This run uses the ASAP7 PDK with modified .lib files. The gates' delay, capacitance and power values were changed, so the results differ from those of the original ASAP7. The other PDK files (.lef, .gds, wire RC) are unchanged.

### src/rtl/call_stack.sv
// ---------------------------------------------------------------------------
// call_stack
//   Hardware return stack for the CPU. Saves {PC, flags, interrupt-frame}
//   on JSB / interrupt entry and restores them on RET / RETI. Supports
//   tail-call replace (push+pop), sticky error reporting and RET/RETI
//   frame-type checking.
//
// Parameters
//   ADDR_W  PC width in bits
//   FLAG_W  saved flag bits per frame
//   DEPTH   number of frames (any integer >= 2)
//
// Ports
//   clk_i        rising-edge clock
//   rst_i        asynchronous reset, active-low
//   clk_en_i     state updates only when 1
//   push_i       push a frame
//   pop_i        pop a frame
//   int_frame_i  pushed frame is an interrupt frame
//   reti_i       pop is a RETI (0 = RET)
//   pc_i         return PC to save
//   flags_i      flags to save
//   err_clr_i    clear sticky errors
//   top_pc_o     PC of top-of-stack frame (0 when empty)
//   top_flags_o  flags of top-of-stack frame (0 when empty)
//   top_int_o    top frame is an interrupt frame (0 when empty)
//   count_o      frames held, 0..DEPTH
//   empty_o      count_o == 0
//   full_o       count_o == DEPTH
//   err_o        sticky {mismatch, underflow, overflow}
//
// Configuration
//   STACK_WRAP_EN  when defined, a push on a full stack overwrites the
//                  oldest frame (circular storage) instead of being dropped;
//                  err_o[0] is still raised as a warning.
// ---------------------------------------------------------------------------
module call_stack #(
    parameter int ADDR_W = 12,
    parameter int FLAG_W = 2,
    parameter int DEPTH  = 16
) (
    input  logic                       clk_i,
    input  logic                       rst_i,
    input  logic                       clk_en_i,
    input  logic                       push_i,
    input  logic                       pop_i,
    input  logic                       int_frame_i,
    input  logic                       reti_i,
    input  logic [ADDR_W-1:0]          pc_i,
    input  logic [FLAG_W-1:0]          flags_i,
    input  logic                       err_clr_i,
    output logic [ADDR_W-1:0]          top_pc_o,
    output logic [FLAG_W-1:0]          top_flags_o,
    output logic                       top_int_o,
    output logic [$clog2(DEPTH+1)-1:0] count_o,
    output logic                       empty_o,
    output logic                       full_o,
    output logic [2:0]                 err_o
);

    localparam int CNT_W = $clog2(DEPTH + 1);
    localparam int PTR_W = $clog2(DEPTH);

    typedef struct packed {
        logic [ADDR_W-1:0] pc;
        logic [FLAG_W-1:0] flags;
        logic              is_int;
    } frame_t;

    frame_t            mem [DEPTH];
    logic [CNT_W-1:0]  count_q, count_d;
    // Next free slot. In linear use it always equals count; in circular use
    // it wraps modulo DEPTH, so one pointer serves both builds.
    logic [PTR_W-1:0]  wr_ptr_q, wr_ptr_d;
    logic [2:0]        err_q, err_d;

    logic [PTR_W-1:0]  top_ptr;
    frame_t            top_frame;
    frame_t            new_frame;
    logic              empty, full;
    logic              replace, push_only, pop_only, pop_valid;
    logic              mismatch, underflow, overflow;
    logic              we;
    logic [PTR_W-1:0]  wr_idx;

    function automatic logic [PTR_W-1:0] ptr_inc(input logic [PTR_W-1:0] p);
        return (p == PTR_W'(DEPTH - 1)) ? '0 : p + PTR_W'(1);
    endfunction

    function automatic logic [PTR_W-1:0] ptr_dec(input logic [PTR_W-1:0] p);
        return (p == '0) ? PTR_W'(DEPTH - 1) : p - PTR_W'(1);
    endfunction

    // NOTE: combinational logic uses blocking '=' with every output given a
    // default first, so no latch is inferred on any path.
    always_comb begin
        empty     = (count_q == '0);
        full      = (count_q == CNT_W'(DEPTH));
        top_ptr   = ptr_dec(wr_ptr_q);
        top_frame = empty ? '0 : mem[top_ptr];
        new_frame = '{pc: pc_i, flags: flags_i, is_int: int_frame_i};

        // Push+pop on an empty stack degrades to a plain push.
        replace   = push_i && pop_i && !empty;
        push_only = push_i && (!pop_i || empty);
        pop_only  = pop_i && !push_i;
        pop_valid = pop_i && !empty;

        // Mismatch is judged against the outgoing frame, also on replace.
        mismatch  = pop_valid && (reti_i != top_frame.is_int);
        underflow = pop_only && empty;
        overflow  = push_only && full;

        we       = 1'b0;
        wr_idx   = wr_ptr_q;
        count_d  = count_q;
        wr_ptr_d = wr_ptr_q;

        if (replace) begin
            we     = 1'b1;
            wr_idx = top_ptr;
        end else if (push_only) begin
            if (!full) begin
                we       = 1'b1;
                wr_ptr_d = ptr_inc(wr_ptr_q);
                count_d  = count_q + CNT_W'(1);
            end else begin
`ifdef STACK_WRAP_EN
                // When full, wr_ptr_q addresses the oldest frame.
                we       = 1'b1;
                wr_ptr_d = ptr_inc(wr_ptr_q);
`endif
            end
        end else if (pop_only && !empty) begin
            wr_ptr_d = ptr_dec(wr_ptr_q);
            count_d  = count_q - CNT_W'(1);
        end

        // A newly raised error wins over a simultaneous clear.
        err_d = (err_clr_i ? 3'b000 : err_q) | {mismatch, underflow, overflow};
    end

    // NOTE: sequential state uses non-blocking '<=' so every register samples
    // the pre-edge values regardless of block ordering.
    always_ff @(posedge clk_i or negedge rst_i) begin
        if (!rst_i) begin
            count_q  <= '0;
            wr_ptr_q <= '0;
            err_q    <= '0;
        end else if (clk_en_i) begin
            count_q  <= count_d;
            wr_ptr_q <= wr_ptr_d;
            err_q    <= err_d;
        end
    end

    // NOTE: the frame RAM has no reset; validity is tracked by count_q alone.
    // rst_i gates the write so nothing lands while reset is asserted.
    always_ff @(posedge clk_i) begin
        if (rst_i && clk_en_i && we) begin
            mem[wr_idx] <= new_frame;
        end
    end

    assign top_pc_o    = top_frame.pc;
    assign top_flags_o = top_frame.flags;
    assign top_int_o   = top_frame.is_int;
    assign count_o     = count_q;
    assign empty_o     = empty;
    assign full_o      = full;
    assign err_o       = err_q;

endmodule

### config.mk
export PLATFORM = asap7
export DESIGN_NAME = call_stack
export DESIGN_NICKNAME = d
export VERILOG_FILES = /design/src/rtl/call_stack.sv
export SDC_FILE = /design/constraint.sdc
export NUM_CORES = 1
export LEC_CHECK = 0
export BUFFER_PORTS_ARGS = -buffer_cell BUFx2_ASAP7_75t_R
export CAP_MARGIN = 30
export CORE_ASPECT_RATIO = 0.7
export CORE_MARGIN = 0.5
export CORE_UTILIZATION = 65
export CORNER = TC
export DETAILED_ROUTE_END_ITERATION = 10
export GPL_TIMING_DRIVEN = 0
export PLACE_DENSITY = 0.85
export SLEW_MARGIN = 5
export SYNTH_ARGS = -nofsm -noshare
export SYNTH_HDL_FRONTEND = slang
export SYNTH_SLANG_ARGS = --single-unit
export TC_NLDM_LIB_FILES = /design/modified/asap7sc7p5t_AO_RVT_TT_nldm_211120.lib /design/modified/asap7sc7p5t_INVBUF_RVT_TT_nldm_220122.lib /design/modified/asap7sc7p5t_OA_RVT_TT_nldm_211120.lib /design/modified/asap7sc7p5t_SIMPLE_RVT_TT_nldm_211120.lib /design/modified/asap7sc7p5t_SEQ_RVT_TT_nldm_220123.lib
### constraint.sdc
# times in ps, capacitances in fF
create_clock -name clk_i -period 470 [get_ports clk_i]
set_input_delay 47 -clock clk_i [delete_from_list [all_inputs] [get_ports clk_i]]
set_output_delay 47 -clock clk_i [all_outputs]
set_load 10 [all_outputs]
### asap7_excerpts/config.mk
# Some lines of asap7/config.mk
# The design's config.mk overrides what is set with ?=.
export DONT_USE_CELLS          = *x1p*_ASAP7* *xp*_ASAP7*
export DONT_USE_CELLS          += SDF* ICG*
export IO_PLACER_H             ?= M4
export IO_PLACER_V             ?= M5
export MIN_ROUTING_LAYER       ?= M2
export MIN_CLK_ROUTING_LAYER   ?= M4
export MAX_ROUTING_LAYER       ?= M7
### asap7_excerpts/tech.lef
# Some lines of asap7/lef/asap7_tech_1x_201209.lef
LAYER M1
  TYPE ROUTING ;
  DIRECTION VERTICAL ;
  PITCH 0.036 ;
  WIDTH 0.018 ;
END M1
LAYER M2
  TYPE ROUTING ;
  DIRECTION HORIZONTAL ;
  WIDTH 0.018 ;
  PITCH 0.045 0.036 ;
END M2
LAYER M3
  TYPE ROUTING ;
  DIRECTION VERTICAL ;
  PITCH 0.036 ;
  WIDTH 0.018 ;
END M3
LAYER M4
  TYPE ROUTING ;
  DIRECTION HORIZONTAL ;
  PITCH 0.048 ;
  WIDTH 0.024 ;
END M4
LAYER M5
  TYPE ROUTING ;
  DIRECTION VERTICAL ;
  PITCH 0.048 ;
  WIDTH 0.024 ;
END M5
LAYER M6
  TYPE ROUTING ;
  DIRECTION HORIZONTAL ;
  PITCH 0.064 ;
  WIDTH 0.032 ;
END M6
LAYER M7
  TYPE ROUTING ;
  DIRECTION VERTICAL ;
  PITCH 0.064 ;
  WIDTH 0.032 ;
  TYPE ROUTING ;
  DIRECTION VERTICAL ;
END M7
# Some lines of asap7/lef/asap7sc7p5t_28_R_1x_220121a.lef
SITE asap7sc7p5t
  CLASS CORE ;
  SIZE 0.054 BY 0.270 ;
END asap7sc7p5t
### asap7_excerpts/setRC.tcl
# Some lines of asap7/setRC.tcl
# kohm/um and fF/um, for estimates until the routed wires are extracted.
set_layer_rc -layer M2 -resistance 4.62311E-02 -capacitance 1.84542E-01
set_layer_rc -layer M3 -resistance 3.63251E-02 -capacitance 1.53955E-01
set_layer_rc -layer M4 -resistance 2.03083E-02 -capacitance 1.89434E-01
set_layer_rc -layer M5 -resistance 1.93005E-02 -capacitance 1.71593E-01
set_layer_rc -layer M6 -resistance 1.18619E-02 -capacitance 1.76146E-01
set_layer_rc -layer M7 -resistance 1.25311E-02 -capacitance 1.47030E-01
set_wire_rc -signal -resistance 3.23151E-02 -capacitance 1.73323E-01
set_wire_rc -clock -resistance 5.13971E-02 -capacitance 1.44549E-01
### asap7_excerpts/modified/cells.lib
/* modified .lib: these are not the original PDK's values */
/* Excerpt of the modified library that the flow read. It holds, for a selection of cell families,
   the type with the most instances after synthesis of run 1. Some cells of the worst setup path
   after synthesis of run 1 are included. Delay tables are given for some arcs of that path, cut to
   the rows and columns near its slews and loads. Where several tables fit an arc's edges, the
   slowest sets its delay; tables that set no delay on this path are left out. Further tables are
   examples, with their first few index points only. All files have the units and conditions of the
   first. Other cells, attributes and tables are omitted. */
/* /design/modified/asap7sc7p5t_AO_RVT_TT_nldm_211120.lib (modified) */
library (asap7sc7p5t_AO_RVT_TT_nldm_211120) {
  delay_model : table_lookup;
  capacitive_load_unit (1,ff);
  leakage_power_unit : "1pW";
  time_unit : "1ps";
  voltage_unit : "1V";
  nom_voltage : 0.7;
  lu_table_template (delay_template_7x7_x1) {
    variable_1 : input_net_transition;
    variable_2 : total_output_net_capacitance;
  }
  cell (AO21x1_ASAP7_75t_R) {
    area : 0.08748;
    leakage_power () {
      value : 171.08;
    }
    pin (Y) {
      direction : output;
      function : "(A1 * A2) + (B)";
    }
    pin (A1) {
      direction : input;
      capacitance : 0.572706;
    }
    pin (A2) {
      direction : input;
      capacitance : 0.587121;
    }
    pin (B) {
      direction : input;
      capacitance : 0.587859;
    }
  }
  cell (AOI21x1_ASAP7_75t_R) {
    area : 0.11664;
    pin (Y) {
      direction : output;
      function : "(!A1 * !B) + (!A2 * !B)";
      timing () {
        related_pin : "A2";
        timing_sense : negative_unate;
        timing_type : combinational;
        cell_rise (delay_template_7x7_x1) {
          index_1 ("10, 20");
          index_2 ("5.76, 11.52, 23.04");
          values ( \
            "35.971, 61.5907, 112.752", \
            "39.0939, 64.71, 115.902" \
          );
        }
      }
    }
    pin (A1) {
      direction : input;
      capacitance : 1.1459;
    }
    pin (A2) {
      direction : input;
      capacitance : 0.992188;
    }
    pin (B) {
      direction : input;
      capacitance : 1.1684;
    }
  }
}
/* /design/modified/asap7sc7p5t_INVBUF_RVT_TT_nldm_220122.lib (modified) */
library (asap7sc7p5t_INVBUF_RVT_TT_nldm_211120) {
  lu_table_template (delay_template_7x7_x1) {
    variable_1 : input_net_transition;
    variable_2 : total_output_net_capacitance;
  }
  cell (BUFx2_ASAP7_75t_R) {
    area : 0.0729;
    leakage_power () {
      value : 117.326;
    }
    pin (Y) {
      direction : output;
      function : "A";
      timing () {
        related_pin : "A";
        timing_sense : positive_unate;
        timing_type : combinational;
        cell_fall (delay_template_7x7_x1) {
          index_1 ("20, 40, 80");
          index_2 ("2.88, 5.76, 11.52, 23.04");
          values ( \
            "17.4324, 20.8101, 27.1675, 39.4267", \
            "21.724, 25.1587, 31.4752, 43.6798", \
            "27.6541, 31.2655, 37.6502, 49.9606" \
          );
        }
      }
    }
    pin (A) {
      direction : input;
      capacitance : 0.443452;
    }
  }
  cell (INVx1_ASAP7_75t_R) {
    area : 0.04374;
    leakage_power () {
      value : 48.6009;
    }
    pin (Y) {
      direction : output;
      function : "!A";
    }
    pin (A) {
      direction : input;
      capacitance : 0.564134;
    }
  }
  cell (INVx2_ASAP7_75t_R) {
    area : 0.05832;
    pin (Y) {
      direction : output;
      function : "!A";
      timing () {
        related_pin : "A";
        timing_sense : negative_unate;
        timing_type : combinational;
        cell_rise (delay_template_7x7_x1) {
          index_1 ("10, 20");
          index_2 ("2.88, 5.76");
          values ( \
            "9.06179, 13.722", \
            "12.0036, 16.8322" \
          );
        }
      }
    }
    pin (A) {
      direction : input;
      capacitance : 1.08546;
    }
  }
}
/* /design/modified/asap7sc7p5t_OA_RVT_TT_nldm_211120.lib (modified) */
library (asap7sc7p5t_OA_RVT_TT_nldm_211120) {
  lu_table_template (delay_template_7x7_x1) {
    variable_1 : input_net_transition;
    variable_2 : total_output_net_capacitance;
  }
  power_lut_template (power_template_7x7_x1) {
    variable_1 : input_transition_time;
    variable_2 : total_output_net_capacitance;
  }
  cell (OA211x2_ASAP7_75t_R) {
    area : 0.11664;
    pin (Y) {
      direction : output;
      function : "(A1 * B * C) + (A2 * B * C)";
      timing () {
        related_pin : "C";
        timing_sense : positive_unate;
        timing_type : combinational;
        when : "(A1 * A2 * B)";
        cell_fall (delay_template_7x7_x1) {
          index_1 ("10, 20");
          index_2 ("1.44, 2.88");
          values ( \
            "46.3775, 51.2717", \
            "50.5248, 55.4137" \
          );
        }
      }
    }
    pin (A1) {
      direction : input;
      capacitance : 0.42464;
    }
    pin (A2) {
      direction : input;
      capacitance : 0.44971;
    }
    pin (B) {
      direction : input;
      capacitance : 0.342616;
    }
    pin (C) {
      direction : input;
      capacitance : 0.351875;
    }
  }
  cell (OA21x2_ASAP7_75t_R) {
    area : 0.10206;
    leakage_power () {
      value : 138.701;
    }
    pin (Y) {
      direction : output;
      function : "(A1 * B) + (A2 * B)";
      internal_power () {
        related_pin : "B";
        when : "(!A1 * A2)";
        rise_power (power_template_7x7_x1) {
          index_1 ("5, 10, 20");
          index_2 ("1.44, 2.88, 5.76");
          values ( \
            "0.166483, 0.174528, 0.182691", \
            "0.162934, 0.170736, 0.179108", \
            "0.158923, 0.162535, 0.171627" \
          );
        }
      }
    }
    pin (A1) {
      direction : input;
      capacitance : 0.482575;
    }
    pin (A2) {
      direction : input;
      capacitance : 0.508855;
    }
    pin (B) {
      direction : input;
      capacitance : 0.498209;
    }
  }
}
/* /design/modified/asap7sc7p5t_SIMPLE_RVT_TT_nldm_211120.lib (modified) */
library (asap7sc7p5t_SIMPLE_RVT_TT_nldm_211120) {
  lu_table_template (delay_template_7x7_x1) {
    variable_1 : input_net_transition;
    variable_2 : total_output_net_capacitance;
  }
  power_lut_template (power_template_7x7_x1) {
    variable_1 : input_transition_time;
    variable_2 : total_output_net_capacitance;
  }
  cell (AND2x2_ASAP7_75t_R) {
    area : 0.08748;
    leakage_power () {
      value : 158.773;
    }
    pin (Y) {
      direction : output;
      function : "(A * B)";
      timing () {
        related_pin : "A";
        timing_sense : positive_unate;
        timing_type : combinational;
        cell_rise (delay_template_7x7_x1) {
          index_1 ("5, 10");
          index_2 ("1.44, 2.88");
          values ( \
            "19.2292, 22.775", \
            "20.4278, 23.963" \
          );
        }
      }
    }
    pin (A) {
      direction : input;
      capacitance : 0.338328;
    }
    pin (B) {
      direction : input;
      capacitance : 0.368425;
    }
  }
  cell (FAx1_ASAP7_75t_R) {
    area : 0.20412;
    leakage_power () {
      value : 282.211;
    }
    pin (CON) {
      direction : output;
      function : "(!A * !B) + (!A * !CI) + (!B * !CI)";
      timing () {
        related_pin : "A";
        timing_sense : negative_unate;
        timing_type : combinational;
        cell_rise (delay_template_7x7_x1) {
          index_1 ("5, 10");
          index_2 ("0.72, 1.44");
          values ( \
            "12.8233, 16.585", \
            "13.8915, 17.6891" \
          );
        }
      }
    }
    pin (SN) {
      direction : output;
      function : "(A * B * !CI) + (A * !B * CI) + (!A * B * CI) + (!A * !B * !CI)";
    }
    pin (A) {
      direction : input;
      capacitance : 1.2606;
    }
    pin (B) {
      direction : input;
      capacitance : 1.37773;
    }
    pin (CI) {
      direction : input;
      capacitance : 1.03118;
    }
  }
  cell (NAND2x1_ASAP7_75t_R) {
    area : 0.08748;
    leakage_power () {
      value : 99.4467;
    }
    pin (Y) {
      direction : output;
      function : "(!A) + (!B)";
      timing () {
        related_pin : "A";
        timing_sense : negative_unate;
        timing_type : combinational;
        cell_fall (delay_template_7x7_x1) {
          index_1 ("20, 40");
          index_2 ("2.88, 5.76, 11.52");
          values ( \
            "20.05, 29.486, 48.2518", \
            "24.5181, 34.9722, 53.9112" \
          );
        }
      }
      internal_power () {
        related_pin : "B";
        rise_power (power_template_7x7_x1) {
          index_1 ("5, 10, 20");
          index_2 ("0.72, 1.44, 2.88");
          values ( \
            "0.232674, 0.24193, 0.249426", \
            "0.22352, 0.230772, 0.23916", \
            "0.214465, 0.219983, 0.228341" \
          );
        }
      }
    }
    pin (A) {
      direction : input;
      capacitance : 0.673324;
    }
    pin (B) {
      direction : input;
      capacitance : 0.673425;
    }
  }
  cell (NOR2x1_ASAP7_75t_R) {
    area : 0.08748;
    leakage_power () {
      value : 73.0359;
    }
    pin (Y) {
      direction : output;
      function : "(!A * !B)";
      timing () {
        related_pin : "A";
        timing_sense : negative_unate;
        timing_type : combinational;
        cell_rise (delay_template_7x7_x1) {
          index_1 ("5, 10");
          index_2 ("0.72, 1.44");
          values ( \
            "9.78094, 12.7377", \
            "11.3655, 14.3456" \
          );
        }
      }
    }
    pin (A) {
      direction : input;
      capacitance : 0.851156;
    }
    pin (B) {
      direction : input;
      capacitance : 0.864603;
    }
  }
  cell (OR3x1_ASAP7_75t_R) {
    area : 0.08748;
    leakage_power () {
      value : 119.532;
    }
    pin (Y) {
      direction : output;
      function : "(A) + (B) + (C)";
      timing () {
        related_pin : "B";
        timing_sense : positive_unate;
        timing_type : combinational;
        cell_fall (delay_template_7x7_x1) {
          index_1 ("10, 20, 40");
          index_2 ("0.72, 1.44");
          values ( \
            "25.7135, 28.9406", \
            "27.8695, 31.0979", \
            "31.9018, 35.1695" \
          );
        }
      }
    }
    pin (A) {
      direction : input;
      capacitance : 0.573764;
    }
    pin (B) {
      direction : input;
      capacitance : 0.53647;
    }
    pin (C) {
      direction : input;
      capacitance : 0.536748;
    }
  }
  cell (TIEHIx1_ASAP7_75t_R) {
    area : 0.04374;
    leakage_power () {
      value : 0.780381;
    }
    pin (H) {
      direction : output;
      function : "1";
    }
  }
  cell (XNOR2x2_ASAP7_75t_R) {
    area : 0.16038;
    leakage_power () {
      value : 283.844;
    }
    pin (Y) {
      direction : output;
      function : "(A * B) + (!A * !B)";
      timing () {
        related_pin : "A";
        timing_sense : positive_unate;
        timing_type : combinational;
        when : "B";
        cell_rise (delay_template_7x7_x1) {
          index_1 ("5, 10");
          index_2 ("1.44, 2.88, 5.76");
          values ( \
            "20.5566, 24.0258, 29.9835", \
            "21.6404, 25.1092, 31.0681" \
          );
        }
      }
    }
    pin (A) {
      direction : input;
      capacitance : 0.758671;
    }
    pin (B) {
      direction : input;
      capacitance : 0.733471;
    }
  }
}
/* /design/modified/asap7sc7p5t_SEQ_RVT_TT_nldm_220123.lib (modified) */
library (asap7sc7p5t_SEQ_RVT_TT_nldm_220123) {
  lu_table_template (delay_template_7x7) {
    variable_1 : input_net_transition;
    variable_2 : total_output_net_capacitance;
  }
  power_lut_template (passive_power_template_7x1) {
    variable_1 : input_transition_time;
  }
  cell (DFFASRHQNx1_ASAP7_75t_R) {
    area : 0.37908;
    pin (QN) {
      direction : output;
      function : "IQN";
      timing () {
        related_pin : "CLK";
        timing_sense : non_unate;
        timing_type : rising_edge;
        cell_fall (delay_template_7x7) {
          index_1 ("5, 10, 20");
          index_2 ("2.88, 5.76");
          values ( \
            "78.6428, 94.355", \
            "80.6661, 96.3782", \
            "84.5983, 100.313" \
          );
        }
      }
    }
    pin (CLK) {
      direction : input;
      capacitance : 0.356432;
    }
    pin (D) {
      direction : input;
      capacitance : 0.432493;
    }
    pin (RESETN) {
      direction : input;
      capacitance : 0.569638;
    }
    pin (SETN) {
      direction : input;
      capacitance : 0.831176;
    }
    ff (IQN,IQNN) {
      clear : "!SETN";
      clocked_on : "CLK";
      next_state : "!D";
      preset : "!RESETN";
    }
  }
  cell (DFFHQNx1_ASAP7_75t_R) {
    area : 0.2916;
    leakage_power () {
      value : 271.09;
    }
    pin (QN) {
      direction : output;
      function : "IQN";
    }
    pin (CLK) {
      direction : input;
      capacitance : 0.365547;
      internal_power () {
        when : "(!D * !QN)";
        fall_power (passive_power_template_7x1) {
          index_1 ("5, 10");
          values ( \
            "0.711558, 0.707302" \
          );
        }
      }
    }
    pin (D) {
      direction : input;
      capacitance : 0.430293;
    }
    ff (IQN,IQNN) {
      clocked_on : "CLK";
      next_state : "!D";
    }
  }
}
(results with the modified .lib)
## The excerpt's cells in the synthesized netlist of run 1

Cells by type:

| cell type | number | area (um2) |
|---|---|---|
| DFFHQNx1 | 240 | 69.984 |
| NAND2x1 | 212 | 18.546 |
| OA21x2 | 188 | 19.187 |
| BUFx2 | 120 | 8.748 |
| AO21x1 | 110 | 9.623 |
| AND2x2 | 60 | 5.249 |
| NOR2x1 | 50 | 4.374 |
| OR3x1 | 44 | 3.849 |
| OA211x2 | 28 | 3.266 |
| INVx1 | 20 | 0.875 |
| AOI21x1 | 14 | 1.633 |
| DFFASRHQNx1 | 12 | 4.549 |
| XNOR2x2 | 11 | 1.764 |
| FAx1 | 2 | 0.408 |
| INVx2 | 2 | 0.117 |
| TIEHIx1 | 1 | 0.044 |
| types not in the excerpt (24) | 167 | 22.089 |
| all cells | 1281 | 174.304 |

## Slew, load and delay along the worst setup path after synthesis of run 1

OpenSTA, ideal clock, no wires.

- Kind: register -> output
- Clock arrival at the launching flip-flop: 0.0 ps

Arc by arc:

| cell type | timing arc | edges | input slew (ps) | output load (fF) | arc delay (ps) | arrival at the output (ps) |
|---|---|---|---|---|---|---|
| DFFASRHQNx1 | CLK to QN | rise to fall | 0.0 | 4.12 | 83.4 | 83.4 |
| BUFx2 | A to Y | fall to fall | 53.9 | 6.67 | 28.3 | 111.7 |
| INVx2 | A to Y | fall to rise | 18.0 | 5.27 | 15.4 | 127.1 |
| NAND2x1 | A to Y | rise to fall | 21.2 | 3.68 | 23.0 | 150.0 |
| BUFx2 | A to Y | fall to fall | 30.5 | 4.54 | 21.6 | 171.7 |
| OA222x2 | C1 to Y | fall to fall | 13.1 | 0.34 | 37.2 | 208.9 |
| OA211x2 | C to Y | fall to fall | 11.9 | 0.54 | 44.1 | 253.0 |
| OR3x1 | B to Y | fall to fall | 15.0 | 0.99 | 28.0 | 281.0 |
| AOI21x1 | A2 to Y | fall to rise | 12.4 | 10.00 | 55.6 | 336.6 |

- Arrival: 336.6 ps
- Required time: 423.0 ps
- Slack: 86.4 ps

(results with the modified .lib)
==> results of run 1 <==
-- power groups by stage --
stage	logic [uW]	registers [uW]	clock network [uW]
floorplan	1420	1580	0
global placement	1670	1610	0
detailed placement	1680	1610	0
CTS	1700	1590	480
global route	1760	1610	501
finish	1720	1590	484
-- cell usage in the layout, fill, tap and decap left out, types with 5 or more instances in the layout --
| master | Yosys | layout |
|---|---|---|
| AO32x1_ASAP7_75t_R | 9 | 9 |
| AND3x1_ASAP7_75t_R | 18 | 18 |
| AO221x1_ASAP7_75t_R | 8 | 8 |
| DFFASRHQNx1_ASAP7_75t_R | 12 | 12 |
| OA21x2_ASAP7_75t_R | 188 | 188 |
| OA31x2_ASAP7_75t_R | 5 | 5 |
| OR2x2_ASAP7_75t_R | 12 | 12 |
| INVx1_ASAP7_75t_R | 20 | 20 |
| OA211x2_ASAP7_75t_R | 28 | 28 |
| BUFx2_ASAP7_75t_R | 120 | 161 |
| OR3x1_ASAP7_75t_R | 44 | 44 |
| AO21x1_ASAP7_75t_R | 110 | 110 |
| BUFx8_ASAP7_75t_R | 0 | 38 |
| NOR2x1_ASAP7_75t_R | 50 | 50 |
| OR4x1_ASAP7_75t_R | 9 | 9 |
| DFFHQNx1_ASAP7_75t_R | 240 | 240 |
| TIEHIx1_ASAP7_75t_R | 1 | 12 |
| AOI21x1_ASAP7_75t_R | 14 | 14 |
| OA22x2_ASAP7_75t_R | 26 | 26 |
| OAI21x1_ASAP7_75t_R | 20 | 20 |
| XNOR2x2_ASAP7_75t_R | 11 | 11 |
| OA222x2_ASAP7_75t_R | 26 | 26 |
| BUFx3_ASAP7_75t_R | 11 | 12 |
| AND4x1_ASAP7_75t_R | 6 | 6 |
| AND2x2_ASAP7_75t_R | 60 | 60 |
| NAND2x1_ASAP7_75t_R | 212 | 212 |
-- flip-flops by register name (all words and copies together), names as in the netlist --
name,count
mem,240
err_o,3
wr_ptr_q,4
count_o,5
-- cell families (layout without fill, tap and decap cells) --
family,count (synthesis),after routing,share of synthesized area [%]
AND/OR/NAND/NOR,421,421,21.7
buffers and inverters,153,238,6.14
other,1,12,0.0251
AO/OA/AOI/OAI,440,440,28.0
adder cells (fa/ha/maj),2,2,0.234
XOR/XNOR,12,12,1.11
flip-flops,252,252,42.8
-- layer usage --
metal  vias to the layer above  global-route usage, %
M3                        1188                   34.2
M5                           2                   2.61
M4                          89                   4.56
M1                        4565                      -
M2                        6991                   43.2
M6                           0                      0
M7                           -                      0
-- critical path: cells and delay by family, from the launching register on --
family	cells	cell delay (ps)
flip-flops	1	67
AND/OR/NAND/NOR	2	67
AO/OA/AOI/OAI	3	105
buffers and inverters	4	107
-- timing repair --
| action | CTS | global route |
|---|---|---|
| endpoints found under the hold margin | 12 | 0 |
| endpoints found under the setup margin | 4 | 0 |
| setup buffers | 1 | 0 |
| hold buffers | 3 | 0 |
-- metrics by stage --
step | std cells | hold slack (ps) | utilization (%) | cell area (sq um)
2_1_floorplan | 1292 | 22.2 | - | 175
5_1_grt | 1477 | 2.22 | 71.4 | 188
6_report | 1477 | 4.62 | 71.4 | 188
4_1_cts | 1477 | 2.51 | 71.4 | 188
3_3_place_gp | 1422 | 37.5 | 68.4 | 180
3_5_place_dp | 1422 | 37.7 | 68.4 | 180
-- final cells by class --
class | instances | area, sq um | share of cell area, %
buffer | 131 | 9.71 | 5.17
clock buffer | 49 | 7.54 | 4.01
clock inverter | 2 | 0.160 | 0.0854
inverter | 22 | 0.991 | 0.528
multi-input combinational | 875 | 89.0 | 47.4
sequential | 252 | 74.5 | 39.7
tap | 100 | 2.92 | 1.55
tie | 12 | 0.525 | 0.279
timing repair buffer | 34 | 2.49 | 1.33
-- path summary, 6_finish.rpt --
path / to / cells past startpoint
worst max-delay path: top_pc_o[6] / 9
worst max register to register: count_o[4]$_DFFE_PN0P_ / 10
min in group clk_i: err_o[1]$_DFFE_PN0P_ / 2
max in group asynchronous: count_o[3]$_DFFE_PN0P_ / 4
worst min-delay path: wr_ptr_q[0]$_DFFE_PN0P_ / 4
worst min register to register: mem[0][10]$_DFFE_PP_ / 1
==> out/summary.md, run 1 <==
The flow ran to the end, and the final reports show no timing, DRC or antenna violations. The number of filler instances in the final layout is 1325. The net switching power of the design was 1260 uW; the count of nets left with antenna violations after detail routing was 0. In this run the power density over the cells is 20200 nW/um^2. A synthesized cell averages 0.136 sq um. Once routing completed, OpenROAD measured the worst setup slack at 9.89 ps.

In this run, flip-flops and latches consume 42.0% of the power. For the maximum level of the CTS H-tree, the log shows 1. The tightest min-delay check is of the in -> async type. The first-pass detailed-route iteration total was 5. The share of cells above drive strength 1 was 42.2%. Walking the worst path, the cells encountered are BUFx2 > INVx2 > NAND2x1 > BUFx2 > OA222x2 > OA211x2 > OR3x1 > AOI21x1 > BUFx2. Dominant synthesized flop cell: DFFHQNx1_ASAP7_75t_R. The root buffer cell chosen for the clock tree is BUFx4_ASAP7_75t_R. The internal portion of the total power is 2530 uW. The placeable core area was 263 sq um. After detailed routing, the wire length on M2 is 1550 um.

The run gives 66.2% as the initial core utilization. Summing over every cut layer, the via total after detailed routing is 12800. The worst register-to-register path begins at count_o[3]$_DFFE_PN0P_. For the combinational share of power, the log shows 45.2%. The growth of design area from synthesis to finish was 7.80%.

Among all cell types in the netlist, the one instantiated most often is DFFHQNx1_ASAP7_75t_R. Data on the critical path arrives at its endpoint at 413 ps. At the worst endpoint, the required time is 423 ps. The worst setup path is launched from a flop.

For this run, the post-layout net count is 1381. In the routed design, unresolved DRC markers number 0. Row generation in the floorplan step produced 50 rows. The first global-routing pass estimated 6430 um of wire. The final count of hold timing violations is 0. Top-level port count: 47. The worst setup skew after layout is 3.24 ps, and the number of buffers added on ports is 30. Measured against its own limit, the worst slew margin works out to 71.1%. In this run, post-CTS repair resized a total of 0 instances.

The commonest cells after synthesis are 240 x DFFHQNx1_ASAP7_75t_R, 212 x NAND2x1_ASAP7_75t_R, 188 x OA21x2_ASAP7_75t_R, 120 x BUFx2_ASAP7_75t_R, 110 x AO21x1_ASAP7_75t_R. Power comes to 3790 uW. The die width came out at 20.6 um. For the TritonCTS buffer count, the log shows 29.

TritonCTS built the clock tree. Among the stages of the critical path, the cell type that occurs most often is BUFx2_ASAP7_75t_R. In the detailed route, the total length drawn on M4 is 690 um.

The register clock-pin slew on the reported worst setup and hold paths works out to 9 ps. The tools report the maximum vdd drop as 8040 uV. The switching share of total power came out at 33.2%.

Entering global routing, the biggest net connects 16 pins. The max-slew violation count is 0, and the area of the die is 302 sq um. By area the synthesized netlist is led by DFFHQNx1_ASAP7_75t_R 40%, OA21x2_ASAP7_75t_R 11%, NAND2x1_ASAP7_75t_R 11%, AO21x1_ASAP7_75t_R 5.5%, BUFx2_ASAP7_75t_R 5.0%.

The maximum achievable frequency came out at 2170 MHz. In the synthesized netlist the async set-or-reset flop fraction comes to 4.76%. Dividing the final minimum period by the clock period gives 97.9%. The sequential share of the synthesized area came out at 42.8%. The biggest area contributor in the post-synthesis netlist is DFFHQNx1_ASAP7_75t_R. The number of warnings reported in the yosys synthesis log is 1, and the combined area of all synthesized cells is 174 sq um.

The number of design-rule violations left by the first detailed-router iteration is 364. The congestion estimate from routability-driven global placement came to 0.616. The M3 wire length came out at 2020 um. The total half-perimeter wirelength after legalization and detailed placement was 3180 um; the stage delay of the slowest cell on the critical path was 67 ps. Counting distinct cell types in the post-synthesis netlist gives 40. Cell with the largest stage delay on the worst path: DFFASRHQNx1_ASAP7_75t_R. For this run the aggregate overflow at the end of global routing stands at 0. For the leakage component of the power, the log shows 0.173 uW. The sum of routed wire length over all layers is 4360 um, and the final setup violation count is 0. For this run, the total global-route usage over all layers was measured as 17.3%. Counting along the longest clock path gives a buffer depth of 3. The tools report the clock share of power as 12.8%. The startpoint of the most critical setup path is wr_ptr_q[0]$_DFFE_PN0P_. The clock latency reported for the late side of the worst-skew pair came out at 62 ps. Adding up every negative setup slack in the final design gives 0 ps. The overall die height is 14.7 um, and the instance count of the mapped netlist is 1281. The diode insertion count for antenna repair came out at 0. The worst path in the final design needs a cycle of 460 ps, including I/O delays and setup. Via count normalized by instance count: 8.69. At the pin with the least slew margin, the transition time is 92.5 ps.

The count of state elements after synthesis was 252; the count of maximum capacitance violations was 0. For the via count of the first global-routing pass, the log shows 11300. For the slack of the worst reg-to-reg path, the log shows 116 ps. The critical path in this run is classified as reg -> out. The top cell type by area accounts for 40.2% of the synthesized area. The run gives 47.3 ps as the worst setup slack after placement. The number of clock sinks was 252. STA classifies the critical path endpoint as an output port. The average detailed-routed wire length per instance is 2.95 um. Setup repair after global routing left no endpoint under its margin.

Of all nets on the critical path, the largest fanout is 10.
(Power assumes the default switching activity.)
==> run 2, diff against run 1 <==
--- a/config.mk
+++ b/config.mk
@@ -9,11 +9,11 @@
 export CAP_MARGIN = 30
 export CORE_ASPECT_RATIO = 0.7
 export CORE_MARGIN = 0.5
-export CORE_UTILIZATION = 65
+export CORE_UTILIZATION = 45
 export CORNER = TC
+export CTS_CLUSTER_SIZE = 16
 export DETAILED_ROUTE_END_ITERATION = 10
 export GPL_TIMING_DRIVEN = 0
-export PLACE_DENSITY = 0.85
 export SLEW_MARGIN = 5
 export SYNTH_ARGS = -nofsm -noshare
 export SYNTH_HDL_FRONTEND = slang
==> constraint.sdc (replaced) <==
# times in ps, capacitances in fF
create_clock -name clk_i -period 525 [get_ports clk_i]
set_input_delay 52.5 -clock clk_i [delete_from_list [all_inputs] [get_ports clk_i]]
set_output_delay 52.5 -clock clk_i [all_outputs]
set_load 10 [all_outputs]
(results with the modified .lib)
==> out/summary.md, run 2 (synthesized netlist as in run 1, its figures left out) <==
Setup repair after global routing left no endpoint under its margin. TritonCTS built the clock tree. The classification of the worst-slack hold path is in -> async (unchanged). The number of design rule violations left after detail routing was 0 (unchanged). The clock latency reported for the late side of the worst-skew pair was 54 ps (was 62 ps). The number of clock sinks was 252 (unchanged).

The total half-perimeter wirelength after legalization and detailed placement was 3530 um (was 3180 um); the initial core utilization was 45.9% (was 66.2%). The count of nets left with antenna violations after detail routing is 0 (unchanged), and the area of the die is 428 sq um (was 302 sq um). The maximum number of pins on one net before global-route repair came out at 18 (was 16).

Most common cell after layout, fill and taps aside: DFFHQNx1_ASAP7_75t_R (unchanged). The residual overflow from global routing is 0 (unchanged), and the peak fanout along the critical path is 10 (unchanged). The first-pass detailed-route iteration total was 6 (was 5); the leakage component of the power was 0.172 uW (was 0.173 uW). The sum of negative setup slack is 0 ps (unchanged), and the sum of routed wire length over all layers is 4830 um (was 4360 um). The post-CTS setup repair buffer count was 0 (was 1); the number of buffers between clock root and the deepest sink was 3 (unchanged). The stage delay of the slowest cell on the critical path is 94 ps (was 67 ps), and the maximum achievable frequency is 2010 MHz. The minimum clock period after layout came out at 497 ps. The logs give 45.7% (was 45.2%) for the combinational share of power and 444 ps (was 413 ps) for the data arrival time of the critical path. The net switching power of the design is 1140 uW (was 1260 uW), and the number of buffers added on ports is 30 (unchanged). The logs give 380 sq um (was 263 sq um) for the placeable core area and 473 ps (was 423 ps) for the critical path required time.

Share of cells above drive strength 1: 40.9% (was 42.2%). The run gives 13.3% (was 17.3%) as the combined global-route utilization of all metal layers. Overall die height: 17.5 um (was 14.7 um). Cell-by-cell trace of the critical path: BUFx2 > INVx2 > NAND2x1 > BUFx2 > OA222x2 > OA211x2 > OR3x1 > AOI21x1 > BUFx2 (unchanged). For the global-route wire length before repair, the log shows 6820 um (was 6430 um). The number of cells traversed by the worst register-to-register path came out at 8 (was 10). The slew at the pin with the worst max-slew slack came out at 113 ps (was 92.5 ps). Endpoint class of the critical path: an output port (unchanged). Startpoint class of the critical path: a flop (unchanged). After layout, the worst path uses 94.7% of the clock period.

The slack of the worst reg-to-reg path is 151 ps (was 116 ps). The switching share of total power works out to 33.8% (was 33.2%). The tools report the endpoint of the most critical setup path as top_pc_o[6] (unchanged). The via count of the first global-routing pass was 10700 (was 11300). The cell with the largest stage delay on the worst path was DFFASRHQNx1_ASAP7_75t_R (unchanged).

The number of flip-flops under the largest register name is 240 (unchanged), and the via count is 12700 (was 12800). The tools report the clock tree root buffer cell as BUFx8_ASAP7_75t_R (was BUFx4_ASAP7_75t_R). The register clock-pin slew on the reported worst setup and hold paths was 10 ps (was 9 ps); the final setup violation count was 0 (unchanged).

The clock share of power is 11.9% (was 12.8%), and the total number of nets in the final design is 1369 (was 1381). The tools report the cell-internal power as 2230 uW (was 2530 uW). For the maximum level of the CTS H-tree, the log shows 1 (unchanged).

Beginning of the worst register-to-register path: wr_ptr_q[0]$_DFFE_PN0P_ (was count_o[3]$_DFFE_PN0P_). The cell seen most often among critical-path stages was BUFx2_ASAP7_75t_R (unchanged). The tools report the count of maximum capacitance violations as 0 (unchanged). For the post-route total power, the log shows 3380 uW (was 3790 uW). The register share of total power was 42.3% (was 42.0%); the max-slew violation count was 0 (unchanged). The area of all placed cells without fillers was 187 sq um (was 188 sq um); the worst setup skew after layout was 5.32 ps (was 3.24 ps). The die width came out at 24.5 um (was 20.6 um). Maximum vdd drop: 5820 uV (was 8040 uV).

The startpoint of the most critical setup path was wr_ptr_q[0]$_DFFE_PN0P_ (unchanged). The diode insertion count for antenna repair is 0 (unchanged). The top register by number of flip-flops is mem (unchanged). The run gives 64.8% (was 71.1%) as the worst slew margin relative to its limit. The post-placement cell area was 180 sq um (about the same). Power per cell area: 18100 nW/um^2 (was 20200 nW/um^2). TritonCTS buffer count: 19 (was 29).

The tools report the endpoint of the worst register-to-register path as mem[5][6]$_DFFE_PP_ (was count_o[4]$_DFFE_PN0P_). The run finished with clean final reports. The average detailed-routed wire length per instance was 3.29 um (was 2.95 um).

The tools report the final count of hold timing violations as 0 (unchanged). Placement row count: 60 (was 50). The final core utilization is 49.2% (was 71.4%), and the top-level port count is 47 (unchanged).

The tools report the smallest hold slack as 8.61 ps (was 4.62 ps). The number of gates resized after cts was 0 (unchanged); the final RePlAce weighted congestion was 0.597 (was 0.616). Type of the worst setup path: reg -> out (unchanged). The growth of design area from synthesis to finish works out to 7.23% (was 7.80%).

The run gives 233 (was 364) as the number of design-rule violations left by the first detailed-router iteration. The via count normalized by instance count is 8.68 (was 8.69). Commonest cells after routing, fill and taps aside: 240 x DFFHQNx1_ASAP7_75t_R, 212 x NAND2x1_ASAP7_75t_R, 188 x OA21x2_ASAP7_75t_R (unchanged).
-- run 2: cell count changes in the layout (fill, tap and decap cells not counted), sizes merged --
cell and change:
BUF -29, CKINVDC +1, INV -1
-- run 2: repair_timing --
item                                    4_1_cts  5_1_grt
endpoints found under the hold margin        12        0
endpoints found under the setup margin        0        0
hold buffers                                  2        0
-- run 2: worst min-delay path by stage --
stage / end / slack (ps) / cells past startpoint
floorplan: count_o[0]$_DFFE_PN0P_ / 28 / 0
CTS: wr_ptr_q[2]$_DFFE_PN0P_ / 8 / 3
global route: wr_ptr_q[1]$_DFFE_PN0P_ / 10 / 3
detailed placement: wr_ptr_q[2]$_DFFE_PN0P_ / 44 / 1
finish: wr_ptr_q[3]$_DFFE_PN0P_ / 9 / 3
global placement: wr_ptr_q[2]$_DFFE_PN0P_ / 44 / 1
-- run 2: area by class of cell --
class / count / area (sq um)
fillers: 1956 / 193
multi-input cells: 875 / 89.0
flip-flops and latches: 252 / 74.5
plain buffers: 131 / 9.71
clock buffers: 22 / 5.88
well taps: 120 / 3.50
repair buffers: 32 / 2.33
inverters: 22 / 0.991
tie cells: 12 / 0.525
clock inverters: 2 / 0.408
-- run 2: power by group through the flow --
stage               logic, uW  registers, uW  clock network (uW)
finish                   1540           1430                 403
global route             1600           1440                 425
CTS                      1540           1430                 405
detailed placement       1530           1440                   0
global placement         1530           1440                   0
floorplan                1270           1420                   0
-- run 2: metal layers --
layer	vias to the layer above	routed length, um	global-route usage [%]
M1	4522	-	-
M2	7301	2110	36.0
M3	845	2170	24.9
M4	69	477	2.66
M5	0	79	1.60
M6	0	0	0
M7	-	0	0
-- run 2: worst max-delay path: cells and delay by family, from the launching register on --
family / cells / cell delay, ps
buf+inv: 4 / 113
flops: 1 / 94
simple gates: 2 / 69
compound gates: 3 / 105
-- run 2: stage by stage --
stage          instances  worst slack, ps
2_1_floorplan       1292              136
3_3_place_gp        1442             90.8
3_5_place_dp        1442             92.0
4_1_cts             1468             33.1
5_1_grt             1468             19.8
6_report            1468             28.0
